### config.mk
export PLATFORM = asap7
export DESIGN_NAME = ffo_pipe
export DESIGN_NICKNAME = d
export VERILOG_FILES = /design/src/rtl/ffo_pipe.sv
export SDC_FILE = /design/constraint.sdc
export NUM_CORES = 1
export LEC_CHECK = 0
export ABC_AREA = 1
export BUFFER_PORTS_ARGS = -buffer_cell BUFx2_ASAP7_75t_R
export CAP_MARGIN = 40
export CORE_MARGIN = 1.5
export CORE_UTILIZATION = 60
export CORNER = WC
export CTS_BUF_LIST = BUFx8_ASAP7_75t_R
export DETAILED_ROUTE_END_ITERATION = 10
export PLACE_DENSITY_LB_ADDON = 0.25
export SYNTH_ARGS = -nofsm -noshare
export SYNTH_HDL_FRONTEND = slang
export SYNTH_SLANG_ARGS = --single-unit
export TNS_END_PERCENT = 50
### constraint.sdc
# times in ps, capacitances in fF
create_clock -name clock -period 670 [get_ports clock]
set_input_delay 100.5 -clock clock [delete_from_list [all_inputs] [get_ports clock]]
set_output_delay 100.5 -clock clock [all_outputs]
set_load 2 [all_outputs]
### src/rtl/ffo_pipe.sv
// ffo_pipe: pipelined find-first-one engine with valid/ready on both sides.
// A tree of 2:1 merge nodes resolves one level per clock; the result for an
// accepted input appears after P = $clog2(N) register stages.
//
// Ports:
//   clock, reset          rising-edge clock, asynchronous active-high reset
//   in_valid / in_ready   input handshake
//   in_b                  vector to search (bit N-1 is the MSB)
//   in_lsb                0: zero count above the highest set bit
//                         1: index of the lowest set bit
//   in_tag                sideband tag, carried unchanged
//   out_valid / out_ready output handshake
//   out_v                 vector had at least one set bit
//   out_p                 result position (0 when out_v = 0)
//   out_tag               tag belonging to this result
module ffo_pipe #(
   parameter  int unsigned N  = 32,
   parameter  int unsigned TW = 4,
   localparam int unsigned P  = $clog2(N)
) (
   input  logic          clock,
   input  logic          reset,
   input  logic          in_valid,
   output logic          in_ready,
   input  logic [N-1:0]  in_b,
   input  logic          in_lsb,
   input  logic [TW-1:0] in_tag,
   output logic          out_valid,
   input  logic          out_ready,
   output logic          out_v,
   output logic [P-1:0]  out_p,
   output logic [TW-1:0] out_tag
);

   // Single global advance: the whole pipe moves or the whole pipe holds.
   logic         adv;
   logic [N-1:0] b_norm;

   assign adv      = out_ready | ~out_valid;
   assign in_ready = adv;

   // LSB mode is folded in here: the zero count of the bit-reversed vector is
   // the index of the lowest set bit, so the tree only ever searches from the
   // MSB and the mode need not travel down the pipe.
   always_comb begin
      b_norm = in_b;
      if (in_lsb) begin
         for (int unsigned i = 0; i < N; i++) begin
            b_norm[i] = in_b[N-1-i];
         end
      end
   end

   // Stage k holds N>>k nodes, each with a valid bit and a k-bit position.
   // Node j of a stage is the j-th slice from the left (most significant).
   for (genvar k = 1; k <= P; k++) begin : g_stg
      localparam int unsigned NN = N >> k;

      logic [NN-1:0]   v_q, v_d;
      logic [NN*k-1:0] p_q, p_d;
      logic            valid_q, valid_d;
      logic [TW-1:0]   tag_q, tag_d;

      if (k == 1) begin : g_leaf
         always_comb begin
            valid_d = in_valid & adv;
            tag_d   = in_tag;
            v_d     = '0;
            p_d     = '0;
            for (int unsigned j = 0; j < NN; j++) begin
               v_d[j] = b_norm[N-1-2*j] | b_norm[N-2-2*j];
               p_d[j] = ~b_norm[N-1-2*j];
            end
         end
      end else begin : g_merge
         always_comb begin
            valid_d = g_stg[k-1].valid_q;
            tag_d   = g_stg[k-1].tag_q;
            v_d     = '0;
            p_d     = '0;
            for (int unsigned j = 0; j < NN; j++) begin
               v_d[j] = g_stg[k-1].v_q[2*j] | g_stg[k-1].v_q[2*j+1];
               p_d[j*k +: k] = g_stg[k-1].v_q[2*j]
                             ? {1'b0, g_stg[k-1].p_q[(2*j)*(k-1)   +: k-1]}
                             : {1'b1, g_stg[k-1].p_q[(2*j+1)*(k-1) +: k-1]};
            end
         end
      end

      always_ff @(posedge clock or posedge reset) begin
         if (reset) begin
            valid_q <= 1'b0;
            tag_q   <= '0;
            v_q     <= '0;
            p_q     <= '0;
         end else if (adv) begin
            valid_q <= valid_d;
            tag_q   <= tag_d;
            v_q     <= v_d;
            p_q     <= p_d;
         end
      end
   end

   // An all-zero vector leaves all ones in the tree position; force it to 0.
   assign out_valid = g_stg[P].valid_q;
   assign out_v     = out_valid & g_stg[P].v_q[0];
   assign out_p     = out_v ? g_stg[P].p_q : '0;
   assign out_tag   = out_valid ? g_stg[P].tag_q : '0;

endmodule

### asap7_excerpts/config.mk
# From asap7/config.mk (excerpt)
# A value set with ?= is a default, which the design's own settings replace.
export DONT_USE_CELLS          = *x1p*_ASAP7* *xp*_ASAP7*
export DONT_USE_CELLS          += SDF* ICG*
export IO_PLACER_H             ?= M4
export IO_PLACER_V             ?= M5
export PLACE_DENSITY ?= 0.60
export MIN_ROUTING_LAYER       ?= M2
export MIN_CLK_ROUTING_LAYER   ?= M4
export MAX_ROUTING_LAYER       ?= M7
### asap7_excerpts/tech.lef
# From asap7/lef/asap7_tech_1x_201209.lef (excerpt)
LAYER M2
  TYPE ROUTING ;
  DIRECTION HORIZONTAL ;
  WIDTH 0.018 ;
  PITCH 0.045 0.036 ;
END M2
LAYER M3
  TYPE ROUTING ;
  DIRECTION VERTICAL ;
  PITCH 0.036 ;
  WIDTH 0.018 ;
END M3
LAYER M4
  TYPE ROUTING ;
  DIRECTION HORIZONTAL ;
  PITCH 0.048 ;
  WIDTH 0.024 ;
END M4
LAYER M5
  TYPE ROUTING ;
  DIRECTION VERTICAL ;
  PITCH 0.048 ;
  WIDTH 0.024 ;
END M5
LAYER M6
  TYPE ROUTING ;
  DIRECTION HORIZONTAL ;
  PITCH 0.064 ;
  WIDTH 0.032 ;
END M6
LAYER M7
  TYPE ROUTING ;
  DIRECTION VERTICAL ;
  PITCH 0.064 ;
  WIDTH 0.032 ;
  TYPE ROUTING ;
  DIRECTION VERTICAL ;
END M7
# From asap7/lef/asap7sc7p5t_28_R_1x_220121a.lef (excerpt)
SITE asap7sc7p5t
  CLASS CORE ;
  SIZE 0.054 BY 0.270 ;
END asap7sc7p5t
### asap7_excerpts/setRC.tcl
# From asap7/setRC.tcl (excerpt)
# Resistance in kohm and capacitance in fF, per um of wire. Final timing uses extracted values instead.
set_layer_rc -layer M2 -resistance 4.62311E-02 -capacitance 1.84542E-01
set_layer_rc -layer M3 -resistance 3.63251E-02 -capacitance 1.53955E-01
set_layer_rc -layer M4 -resistance 2.03083E-02 -capacitance 1.89434E-01
set_layer_rc -layer M5 -resistance 1.93005E-02 -capacitance 1.71593E-01
set_layer_rc -layer M6 -resistance 1.18619E-02 -capacitance 1.76146E-01
set_layer_rc -layer M7 -resistance 1.25311E-02 -capacitance 1.47030E-01
set_wire_rc -signal -resistance 3.23151E-02 -capacitance 1.73323E-01
set_wire_rc -clock -resistance 5.13971E-02 -capacitance 1.44549E-01
### asap7_excerpts/cells.lib
/* An excerpt, not the whole library; the values are those that the flow read. Cells: for some kinds
   of gate, the type with the most instances after synthesis (run 1). Some cells of the worst setup
   path after synthesis (run 1) are included. Some of that path's arcs have their delay table, with
   only the index points near the path's slews and loads. Units and nominal conditions, the same in
   each file, are given once. Everything else is left out. */
/* asap7/lib/NLDM/asap7sc7p5t_AO_RVT_SS_nldm_211120.lib.gz */
library (asap7sc7p5t_AO_RVT_SS_nldm_211120) {
  delay_model : table_lookup;
  capacitive_load_unit (1,ff);
  leakage_power_unit : "1pW";
  time_unit : "1ps";
  voltage_unit : "1V";
  nom_temperature : 100;
  nom_voltage : 0.63;
  operating_conditions (PVT_0P63V_100C) {
    process : 1;
    temperature : 100;
    voltage : 0.63;
  }
  cell (AO21x1_ASAP7_75t_R) {
    area : 0.08748;
    leakage_power () {
      value : 1595.57;
    }
    pin (Y) {
      direction : output;
      function : "(A1 * A2) + (B)";
    }
    pin (A1) {
      direction : input;
      capacitance : 0.514506;
    }
    pin (A2) {
      direction : input;
      capacitance : 0.528252;
    }
    pin (B) {
      direction : input;
      capacitance : 0.529141;
    }
  }
}
/* asap7/lib/NLDM/asap7sc7p5t_INVBUF_RVT_SS_nldm_220122.lib.gz */
library (asap7sc7p5t_INVBUF_RVT_SS_nldm_211120) {
  lu_table_template (delay_template_7x7_x1) {
    variable_1 : input_net_transition;
    variable_2 : total_output_net_capacitance;
  }
  cell (BUFx3_ASAP7_75t_R) {
    area : 0.08748;
    pin (Y) {
      direction : output;
      function : "A";
      timing () {
        related_pin : "A";
        timing_sense : positive_unate;
        timing_type : combinational;
        cell_fall (delay_template_7x7_x1) {
          index_1 ("20, 40");
          index_2 ("2.88, 5.76, 11.52, 23.04");
          values ( \
            "33.4763, 39.1304, 49.1311, 68.0859", \
            "40.4033, 46.0787, 56.0753, 74.8951" \
          );
        }
      }
    }
    pin (A) {
      direction : input;
      capacitance : 0.587707;
    }
  }
  cell (BUFx4f_ASAP7_75t_R) {
    area : 0.11664;
    pin (Y) {
      direction : output;
      function : "A";
      timing () {
        related_pin : "A";
        timing_sense : positive_unate;
        timing_type : combinational;
        cell_fall (delay_template_7x7_x1) {
          index_1 ("20, 40, 80");
          index_2 ("5.76, 11.52");
          values ( \
            "36.0107, 43.8242", \
            "42.9951, 50.8029", \
            "53.7715, 61.8424" \
          );
        }
      }
    }
    pin (A) {
      direction : input;
      capacitance : 0.948612;
    }
  }
  cell (BUFx6f_ASAP7_75t_R) {
    area : 0.1458;
    pin (Y) {
      direction : output;
      function : "A";
      timing () {
        related_pin : "A";
        timing_sense : positive_unate;
        timing_type : combinational;
        cell_fall (delay_template_7x7_x1) {
          index_1 ("10, 20, 40, 80");
          index_2 ("5.76, 11.52");
          values ( \
            "28.6431, 34.2268", \
            "32.1925, 37.8381", \
            "39.0962, 44.7122", \
            "49.4843, 55.4354" \
          );
        }
      }
    }
    pin (A) {
      direction : input;
      capacitance : 1.11924;
    }
  }
  cell (INVx1_ASAP7_75t_R) {
    area : 0.04374;
    leakage_power () {
      value : 707.158;
    }
    pin (Y) {
      direction : output;
      function : "!A";
    }
    pin (A) {
      direction : input;
      capacitance : 0.578766;
    }
  }
  cell (INVx2_ASAP7_75t_R) {
    area : 0.05832;
    pin (Y) {
      direction : output;
      function : "!A";
      timing () {
        related_pin : "A";
        timing_sense : negative_unate;
        timing_type : combinational;
        cell_fall (delay_template_7x7_x1) {
          index_1 ("40, 80");
          index_2 ("1.44, 2.88");
          values ( \
            "17.0873, 22.8326", \
            "23.0666, 31.2309" \
          );
        }
      }
    }
    pin (A) {
      direction : input;
      capacitance : 1.10936;
    }
  }
}
/* asap7/lib/NLDM/asap7sc7p5t_SEQ_RVT_SS_nldm_220123.lib */
library (asap7sc7p5t_SEQ_RVT_SS_nldm_220123) {
  lu_table_template (delay_template_7x7) {
    variable_1 : input_net_transition;
    variable_2 : total_output_net_capacitance;
  }
  cell (DFFASRHQNx1_ASAP7_75t_R) {
    area : 0.37908;
    leakage_power () {
      value : 4004.39;
    }
    pin (QN) {
      direction : output;
      function : "IQN";
      timing () {
        related_pin : "CLK";
        timing_sense : non_unate;
        timing_type : rising_edge;
        cell_fall (delay_template_7x7) {
          index_1 ("5, 10");
          index_2 ("0.72, 1.44");
          values ( \
            "80.3453, 89.6984", \
            "82.1774, 91.5516" \
          );
        }
      }
    }
    pin (CLK) {
      direction : input;
      capacitance : 0.433982;
    }
    pin (D) {
      direction : input;
      capacitance : 0.527811;
    }
    pin (RESETN) {
      direction : input;
      capacitance : 0.704025;
    }
    pin (SETN) {
      direction : input;
      capacitance : 1.02641;
    }
    ff (IQN,IQNN) {
      clear : "!SETN";
      clocked_on : "CLK";
      next_state : "!D";
      preset : "!RESETN";
    }
  }
}
/* asap7/lib/NLDM/asap7sc7p5t_SIMPLE_RVT_SS_nldm_211120.lib.gz */
library (asap7sc7p5t_SIMPLE_RVT_SS_nldm_211120) {
  lu_table_template (delay_template_7x7_x1) {
    variable_1 : input_net_transition;
    variable_2 : total_output_net_capacitance;
  }
  cell (NOR2x1_ASAP7_75t_R) {
    area : 0.08748;
    leakage_power () {
      value : 1352.53;
    }
    pin (Y) {
      direction : output;
      function : "(!A * !B)";
    }
    pin (A) {
      direction : input;
      capacitance : 0.940205;
    }
    pin (B) {
      direction : input;
      capacitance : 0.955654;
    }
  }
  cell (NOR2x2_ASAP7_75t_R) {
    area : 0.1458;
    pin (Y) {
      direction : output;
      function : "(!A * !B)";
      timing () {
        related_pin : "B";
        timing_sense : negative_unate;
        timing_type : combinational;
        cell_rise (delay_template_7x7_x1) {
          index_1 ("20, 40, 80");
          index_2 ("5.76, 11.52");
          values ( \
            "30.8185, 49.2726", \
            "37.1449, 55.6709", \
            "47.7069, 68.4338" \
          );
        }
      }
    }
    pin (A) {
      direction : input;
      capacitance : 1.81013;
    }
    pin (B) {
      direction : input;
      capacitance : 1.92722;
    }
  }
}
Use of the excerpt's cells after synthesis (run 1)
- cells by type (cell ; count ; area of all instances (um^2)):
    DFFASRHQNx1 ; 113 ; 42.836
    NOR2x1 ; 83 ; 7.261
    INVx1 ; 65 ; 2.843
    AO21x1 ; 64 ; 5.599
    BUFx3 ; 13 ; 1.137
    BUFx6f ; 1 ; 0.146
    NOR2x2 ; 1 ; 0.146
    BUFx4f ; 1 ; 0.117
    INVx2 ; 1 ; 0.058
    types not in the excerpt (12) ; 241 ; 24.917
    all cells ; 583 ; 85.060

Cell delays on the worst setup path before layout (run 1)
No wires, ideal clock.
- path kind: reg-to-output
- launch clock arrival: 0.0 ps
- arc by arc (cell ; pins ; edges ; slew at the input (ps) ; fanout ; load capacitance (fF) ; cell delay (ps) ; output arrival (ps)):
    DFFASRHQNx1 ; CLK to QN ; rise to fall ; 0.0 ; 1 ; 0.59 ; 76.8 ; 76.8
    BUFx3 ; A to Y ; fall to fall ; 33.2 ; 8 ; 6.01 ; 44.2 ; 121.0
    NOR2x2 ; B to Y ; fall to rise ; 27.5 ; 10 ; 6.07 ; 34.2 ; 155.1
    INVx2 ; A to Y ; rise to fall ; 51.6 ; 3 ; 2.21 ; 22.3 ; 177.4
    BUFx6f ; A to Y ; fall to fall ; 23.1 ; 10 ; 9.17 ; 36.6 ; 214.0
    BUFx4f ; A to Y ; fall to fall ; 22.7 ; 10 ; 7.15 ; 38.8 ; 252.9
- data arrival time: 252.9 ps
- required time: 569.5 ps
- slack: 316.6 ps

==> results of run 1 <==
flip-flops by register name, indices dropped and copies added (netlist names):
name	cells
out_valid	1
g_stg.p_q	57
g_stg.v_q	31
g_stg.tag_q	20
g_stg.valid_q	4
power by group through the flow:
| stage | logic (mW) | clock network, mW | registers (mW) |
|---|---|---|---|
| floorplan | 0.175 | 0 | 0.244 |
| global placement | 0.190 | 0 | 0.248 |
| detailed placement | 0.193 | 0 | 0.249 |
| CTS | 0.193 | 0.146 | 0.247 |
| global route | 0.204 | 0.152 | 0.250 |
| finish | 0.193 | 0.144 | 0.247 |
worst reg2reg max path: stages, from the launching register on:
cell,delay [ps]
DFFASRHQNx1,112
NOR2x2,35
BUFx5,108
NOR3x1,139
AOI21x1,28
area by class of cell:
cell class                 instances  area (um2)
tie                              113        4.94
inverter                          66        2.96
timing repair buffer              61        4.67
sequential                       113        42.8
clock buffer                      22        3.85
tap                               86        2.51
multi-input combinational        369        36.5
clock inverter                     8       0.452
fill                             686        39.2
per-layer routing:
metal  routed length, um  GRT usage [%]
M4                   119           3.69
M2                   527           17.9
M7                     0              0
M5                    28           1.92
M6                     0              0
M3                   676           15.0
kinds of logic (layout without fill, tap and decap cells):
logic type / after synthesis / count (layout) / share of synthesized area [%]
AO/OA/AOI/OAI: 164 / 164 / 20.4
flip-flops: 113 / 113 / 50.4
AND/OR/NAND/NOR: 205 / 205 / 22.5
buffers and inverters: 100 / 157 / 6.68
other: 1 / 113 / 0.0514
cells in the final DEF, fill, tap and decap left out, types with 2 or more instances in the layout:
master         n
AOI21x1       28
INVx1         66
BUFx6f         2
NOR3x1        16
INVx3          2
NOR2x1        83
TIEHIx1      113
OA21x2        29
OR2x2          7
OAI21x1       26
OA22x2         2
BUFx8         22
AO21x1        64
DFFASRHQNx1  113
BUFx3          2
AOI22x1       15
BUFx2         56
OR3x1         16
AND2x2        52
INVx2          5
NAND2x1       30
final timing paths:
path,cells after the start,startpoint,slack [ps],endpoint
max in group asynchronous,3,reset,433,g_stg[3].p_q[5]
worst max-delay path,4,out_valid,131,out_p[1]
min in group asynchronous,2,reset,74,g_stg[5].p_q[0]
worst min register to register,1,g_stg[2].tag_q[1],78,g_stg[3].tag_q[1]
worst min-delay path,2,in_tag[0],43,g_stg[1].tag_q[0]
worst max register to register,4,out_valid,213,g_stg[1].v_q[8]
==> results_dict.tcl, run 1 <==
set metrics [dict create \
    fin_cells 838 \
    path_cells "BUFx2, NOR2x1, AND2x2, BUFx2" \
    wirelength_um 1350 \
    rows 43 \
    portBuffers 52 \
    detailed_place_hpwl_um 973 \
    status "complete, no violations" \
    dpl.cell_count 808 \
    num_io_pins 53 \
    switchingPower_uw 194 \
    tightest_slew_ps 299 \
    synth_top_area_share_pct 50.4 \
    synth_most_common_cell "DFFASRHQNx1" \
    cpMostUsedCell "BUFx2" \
    min_period_ps 539 \
    seq_power_share_pct 42.2 \
    cts_max_path_buffers 2 \
    grt_first_pass_wirelength_um 2330 \
    ys.flop_type "DFFASRHQNx1" \
    grt_pass1_vias 4985 \
    remaining_drc_errors 0 \
    cts_num_sinks 113 \
    cp-end-kind "output pin" \
    clk_latency_ps 88 \
    max_stage_delay_ps 105 \
    async_reset_ff_share_pct 100 \
    place.gp.congestion 0.528 \
    drv_slew 0 \
    ant_nets 0 \
    power_uw 584 \
    root_buffer "BUFx8" \
    p_int_uw 389 \
    clkTransAtPathRegs_ps 20 \
    nets 782 \
    start_util_pct 61.7 \
    postCtsHoldBufs 0 \
    route.vias.total 5266 \
    crit_family "buffers and inverters" \
    slew_headroom_pct 6.52 \
    max_freq_mhz 1860 \
    die_h_um 14.9 \
    cts_tree "built" \
    wl_per_cell_um 1.61 \
    finalClockSkew_ps 4.90 \
    grt_max_degree 78 \
    diodes 0 \
    core_um2 138 \
    start_kind "register" \
    min_path_type "in -> reg" \
    die_area_um2 222 \
    cts_resized 0 \
    cp.required_ps 570 \
    drive_above_1_share_pct 24.2 \
    finalHoldViolCount 0 \
    synth_cell_types 21 \
    cp.arrival_ps 438 \
    place_ws_ps 228 \
    synth_top_cell_by_area "DFFASRHQNx1" \
    whs_ps 43.5 \
    combPwrFrac_pct 33.1 \
    postSynthCellCount 583 \
    powerDensity_mw_per_mm2 5920 \
    synth_area_per_cell_um2 0.146 \
    final_util_pct 71.6 \
    drtIter0Drc 137 \
    rsz0062_at_grt "no" \
    ys_ff_latch 113 \
    vdd_ir_drop_max_mv 3.16 \
    grt_use_total_pct 7.82 \
    setup_viol 0 \
    placed_area_um2 94.4 \
    p_sw_share_pct 33.3 \
    die_w_um 14.9 \
    viasPerCell 6.28 \
    yosys_warnings 1 \
    fin_ws_ps 131 \
    fin_area_um2 98.7 \
    htreeDepth 4 \
    synthTopCellsByArea "DFFASRHQNx1 (50%), NOR2x1 (8.5%), AO21x1 (6.6%), AND2x2 (5.3%), AOI21x1 (3.8%)" \
    syn2layout_area_growth_pct 16.0 \
    synth_common_cells "DFFASRHQNx1 (113), NOR2x1 (83), INVx1 (65)" \
    synth_area_um2 85.1 \
    drt_pass1_iterations 4 \
    ys_seq_area_share_pct 50.4 \
    maxCapViolations 0 \
    power.share.clock_pct 24.7 \
    p_leak_nw 901 \
    post-cts-setup-buffers 0 \
    fin_crit_sh_pct 80.4 \
    critical_path_buf_inv_count 2 \
    cts_buffers 17 \
    setup_tns_ps 0 \
    cpMaxStageDelayCell "DFFASRHQNx1" \
    crit_path_max_fanout 23 \
    criticalPathCategory "reg -> out" \
    grt_overflow 0 \
]
Note: power is estimated with default switching activity, not from simulation.
==> run 2, diff against run 1 <==
- ABC_AREA: 1 -> 0
- clock period: 670 -> 560 ps (I/O delays scaled with it)
==> run 2 against run 1 <==
Combinational power is 9% higher; total power is 22% higher; count of clock-buffer cells in the layout stayed put; register-to-register slack worse by 120 ps; die area is 4.9% lower; sequential share of layout area is 2.7 points higher; clock skew is 1.6 ps higher; core utilization is 0.35 points lower; final cell count is 4.9% lower; sequential power is 34% higher; setup slack worse by 85 ps; largest cell class unchanged.
==> results_dict.tcl, run 2 <==
set metrics [dict create \
    status "complete, no violations" \
    setup_viol 0 \
    multi_input_area_um2 30.0 \
    fin_crit_sh_pct 91.7 \
    final_cell_mix "DFFASRHQNx1 (113), TIEHIx1 (113), INVx1 (89), AO21x1 (71), OA211x2 (58)" \
    min_from "in_tag[1]" \
    clk_latency_ps 90 \
    wl_per_cell_um 1.61 \
    synth_top_area_share_pct 53.6 \
    async_reset_ff_share_pct 100 \
    setup_tns_ps 0 \
    cts_buffers 17 \
    postCtsHoldBufs 0 \
    viasPerCell 6.39 \
    crit_path_max_fanout 87 \
    synth_most_common_cell "DFFASRHQNx1" \
    m3_wirelength_um 664 \
    start_kind "register" \
    diodes 0 \
    yosys_warnings 1 \
    core_um2 130 \
    grt_use_total_pct 7.71 \
    dpl.cell_count 765 \
    detailed_place_hpwl_um 890 \
    postSynthCellCount 549 \
    route.m4.wl_um 118 \
    grt_max_degree 114 \
    rrSetupSlack_ps 96 \
    largest_reg_flops 57 \
    finalClockSkew_ps 6.53 \
    die_w_um 14.5 \
    ys_seq_area_share_pct 53.6 \
    remaining_drc_errors 0 \
    portBuffers 52 \
    cp-end-kind "output pin" \
    min_period_ps 513 \
    synth_top_cell_by_area "DFFASRHQNx1" \
    hold-path-cell-count 2 \
    cp.arrival_ps 429 \
    die_area_um2 211 \
    maxCapViolations 0 \
    cts_resized 0 \
    ys_ff_latch 113 \
    num_io_pins 53 \
    drt_pass1_iterations 2 \
    cts_tree "built" \
    grt_first_pass_wirelength_um 2170 \
    fin_cells 797 \
    syn2layout_area_growth_pct 16.3 \
    post-cts-setup-buffers 0 \
    min_path_type "in -> reg" \
    largestRegisters "g_stg.p_q (57), g_stg.v_q (31), g_stg.tag_q (20)" \
    root_buffer "BUFx8" \
    slew_headroom_pct 3.85 \
    grt_pass1_vias 4805 \
    drive_above_1_share_pct 27.6 \
    fillers 688 \
    whs_endpoint "g_stg[1].tag_q[1]" \
    synth_area_per_cell_um2 0.145 \
    whs_ps 28.3 \
    start_util_pct 61.2 \
    ant_nets 0 \
    worstReg2RegEnd "g_stg[3].p_q[8]" \
    synth_cell_types 18 \
    cp.required_ps 476 \
    rsz0062_at_grt "no" \
    tightest_slew_ps 308 \
    drv_slew 0 \
    wirelength_um 1280 \
    finalHoldViolCount 0 \
    place.gp.congestion 0.528 \
    powerDensity_mw_per_mm2 7700 \
    p_leak_nw 792 \
    synth_common_cells "DFFASRHQNx1 (113), INVx1 (85), AO21x1 (71)" \
    reg2reg_depth 4 \
    power_uw 715 \
    wl_m2_um 467 \
    grt_overflow 0 \
    synthTopCellsByArea "DFFASRHQNx1 (54%), OA211x2 (8.5%), AO21x1 (7.8%), NAND2x1 (5.5%), AOI21x1 (5.0%)" \
    htreeDepth 4 \
    synth_area_um2 79.9 \
    route.vias.total 5096 \
    cts_num_sinks 113 \
    nets 741 \
    cts_max_path_buffers 2 \
    drtIter0Drc 200 \
    criticalPathCategory "reg -> out" \
    clkTransAtPathRegs_ps 20 \
    top_register "g_stg.p_q" \
    die_h_um 14.5 \
    ff_latch_area_um2 42.8 \
    rows 42 \
    ys.flop_type "DFFASRHQNx1" \
    max_freq_mhz 1950 \
    r2r_start "out_valid" \
    routed.top_layer "M5" \
    vdd_ir_drop_max_mv 2.78 \
]
==> run 2: cell count changes in the layout (fill, tap and decap cells not counted), moves of 10 or more <==
cell	change
AND3x1	+15
OR2x2	+10
AND2x2	-26
NAND2x1	+20
OA211x2	+58
NOR2x1	-68
OAI21x1	-26
INVx1	+23
NOR3x1	-16
AOI22x1	-15
OA21x2	-22
==> run 2: worst max-delay path, cell delays in order (launching register included) <==
cell and delay, ps:
DFFASRHQNx1 134, NOR2x2 46, INVx4 89, BUFx2 69
==> run 2: power by group <==
part	total [mW]	internal, mW	leakage (nW)	switching (mW)
clock network	0.174	0.106	78.3	0.0673
registers	0.331	0.279	285	0.0516
logic	0.211	0.111	429	0.100
total	0.715	0.496	792	0.219
==> run 2: area by class of cell <==
| cell class | instances | share of cell area [%] |
|---|---|---|
| clock buffer | 22 | 4.14 |
| clock inverter | 10 | 0.565 |
| inverter | 86 | 4.14 |
| multi-input combinational | 310 | 32.3 |
| sequential | 113 | 46.1 |
| tap | 84 | 2.64 |
| tie | 113 | 5.32 |
| timing repair buffer | 59 | 4.82 |
==> run 2: cell families after synthesis <==
kind of cell	Yosys count	synth area share (%)
other	1	0.0548
DFF	113	53.6
and+or+nand+nor	140	15.4
AOI/OAI and AO/OA	170	22.1
buffers and inverters	125	8.80
==> run 2: through the flow <==
step	utilization (%)	cell area (um2)	setup WS (ps)
global route	71.2	92.9	19.8
global placement	67.9	88.5	132
detailed placement	67.9	88.5	120
floorplan	-	84.8	199
CTS	71.2	92.9	31.5
finish	71.2	92.9	46.5
==> run 2: worst max-delay path by stage <==
| stage | from | end | slack, ps |
|---|---|---|---|
| floorplan | out_valid | in_ready | 199 |
| global placement | out_valid | g_stg[4].tag_q[2] | 132 |
| detailed placement | out_valid | g_stg[1].tag_q[3] | 120 |
| CTS | out_valid | in_ready | 31 |
| global route | out_valid | in_ready | 20 |
| finish | out_valid | in_ready | 47 |
==> run 2: routing by layer <==
layer  global-route usage (%)  up-vias
M7                          0        -
M6                          0        0
M5                       2.52        0
M4                       3.25       31
M3                       15.6      236
M2                       16.5     2849
M1                          -     1980
==> run 3, diff against run 2 <==
- ABC_AREA: 0 -> 1
==> run 3 against run 2 <==
Die area is 5.1% higher; first-iteration DRC count is 32% lower; total power is 3.0% lower; final cell count is 5.1% higher; wire length is 6.9% higher; cell area is 6.2% higher; non-clock buffer count is 2 higher; count of clock-buffer cells in the layout is 1 lower; core utilization is 0.32 points higher; flip-flop and latch count stayed put; via count is 5.2% higher; combinational power is 9% higher; largest power group unchanged.
==> results_dict.tcl, run 3 (synthesized netlist as in run 1, its figures left out) <==
set metrics [dict create \
    cpMaxStageDelayCell "BUFx2" \
    clkTransAtPathRegs_ps 21 \
    drtIter0Drc 137 \
    cp-end-kind "output pin" \
    viasPerCell 6.40 \
    nets 782 \
    powerDensity_mw_per_mm2 7030 \
    crit_path_max_fanout 33 \
    postCtsHoldBufs 0 \
    vdd_ir_drop_max_mv 4.42 \
    status "complete, no violations" \
    fin_cells 838 \
    path_cells "BUFx2, NOR2x1, BUFx2" \
    min_path_type "in -> async" \
    drt_pass1_iterations 3 \
    post-cts-setup-buffers 0 \
    final_cell_mix "DFFASRHQNx1 (113), TIEHIx1 (113), NOR2x1 (83), INVx1 (66), AO21x1 (64)" \
    cpMostUsedCell "BUFx2" \
    reg2reg_depth 4 \
    finalHoldViolCount 0 \
    largestRegisters "g_stg.p_q (57), g_stg.v_q (31), g_stg.tag_q (20)" \
    setup_viol 0 \
    wirelength_um 1370 \
    cts_tree "built" \
    die_h_um 14.9 \
    worstReg2RegEnd "g_stg[1].v_q[9]" \
    detailed_place_hpwl_um 991 \
    start_kind "register" \
    grt_first_pass_wirelength_um 2390 \
    p_leak_nw 900 \
    cp.required_ps 476 \
    power_uw 694 \
    slew_headroom_pct 20.7 \
    cts_max_path_buffers 2 \
    min_period_ps 496 \
    setup_tns_ps 0 \
    criticalPathCategory "reg -> out" \
    drive_above_1_share_pct 24.2 \
    r2r_start "out_valid" \
    dpl.cell_count 808 \
    syn2layout_area_growth_pct 16.0 \
    cp.arrival_ps 412 \
    start_util_pct 61.7 \
    htreeDepth 4 \
    grt_pass1_vias 5067 \
    fillers 711 \
    remaining_drc_errors 0 \
    wl_per_cell_um 1.64 \
    cts_num_sinks 113 \
    clk_latency_ps 87 \
    final_util_pct 71.5 \
    top_register "g_stg.p_q" \
    rrSetupSlack_ps 127 \
    max_stage_delay_ps 122 \
    place.gp.congestion 0.529 \
    rows 43 \
    num_io_pins 53 \
    maxCapViolations 0 \
    cts_buffers 17 \
    grt_overflow 0 \
    grt_use_total_pct 7.96 \
    fin_crit_sh_pct 88.7 \
    diodes 0 \
    die_w_um 14.9 \
    grt_max_degree 75 \
    finalClockSkew_ps 5.11 \
    tightest_slew_ps 254 \
    max_freq_mhz 2010 \
    portBuffers 52 \
    place_ws_ps 140 \
    cts_resized 0 \
    die_area_um2 222 \
    ant_nets 0 \
    largest_reg_flops 57 \
    core_um2 138 \
    fin_ws_ps 63.5 \
    root_buffer "BUFx8" \
    route.vias.total 5363 \
    rsz0062_at_grt "no" \
    drv_slew 0 \
]
run 3: worst max path at each step:
stage,from,to,slack [ps],cells after the start
finish,out_valid,out_tag[1],64,3
global route,out_valid,out_tag[1],41,3
CTS,out_valid,out_tag[1],63,3
detailed placement,out_valid,g_stg[1].v_q[7],140,4
global placement,out_valid,g_stg[1].v_q[8],151,4
floorplan,out_valid,in_ready,223,5
run 3: worst max-delay path: cells and delay by family (launching register included):
family	cells	cell delay (ps)
buffers and inverters	2	167
flip-flops	1	110
AND/OR/NAND/NOR	1	44
run 3: metal layers:
layer,wire [um],track usage [%],vias to the layer above
M7,0,0,-
M6,0,0,0
M5,34,2.25,0
M4,128,3.46,37
M3,680,15.5,273
M2,529,18.0,2980
M1,-,-,2073
run 3: report_power, final:
group          switching (mW)  internal, mW
clock                  0.0667         0.101
combinational           0.128         0.102
sequential             0.0376         0.257
run 3: stage by stage:
stage / area [um2] / hold WS (ps)
2_1_floorplan: 90.0 / 76.8
3_3_place_gp: 94.5 / 79.3
3_5_place_dp: 94.5 / 80.8
4_1_cts: 98.7 / 24.6
5_1_grt: 98.7 / 22.7
6_report: 98.7 / 25.1
run 3: final cells by class:
cell class / instances / area, um2 / share of cell area (%)
clock buffer: 21 / 3.67 / 3.72
inverter: 66 / 2.96 / 3.00
timing repair buffer: 61 / 4.75 / 4.82
sequential: 113 / 42.8 / 43.4
clock inverter: 9 / 0.496 / 0.502
multi-input combinational: 369 / 36.5 / 37.0
tie: 113 / 4.94 / 5.01
tap: 86 / 2.51 / 2.54
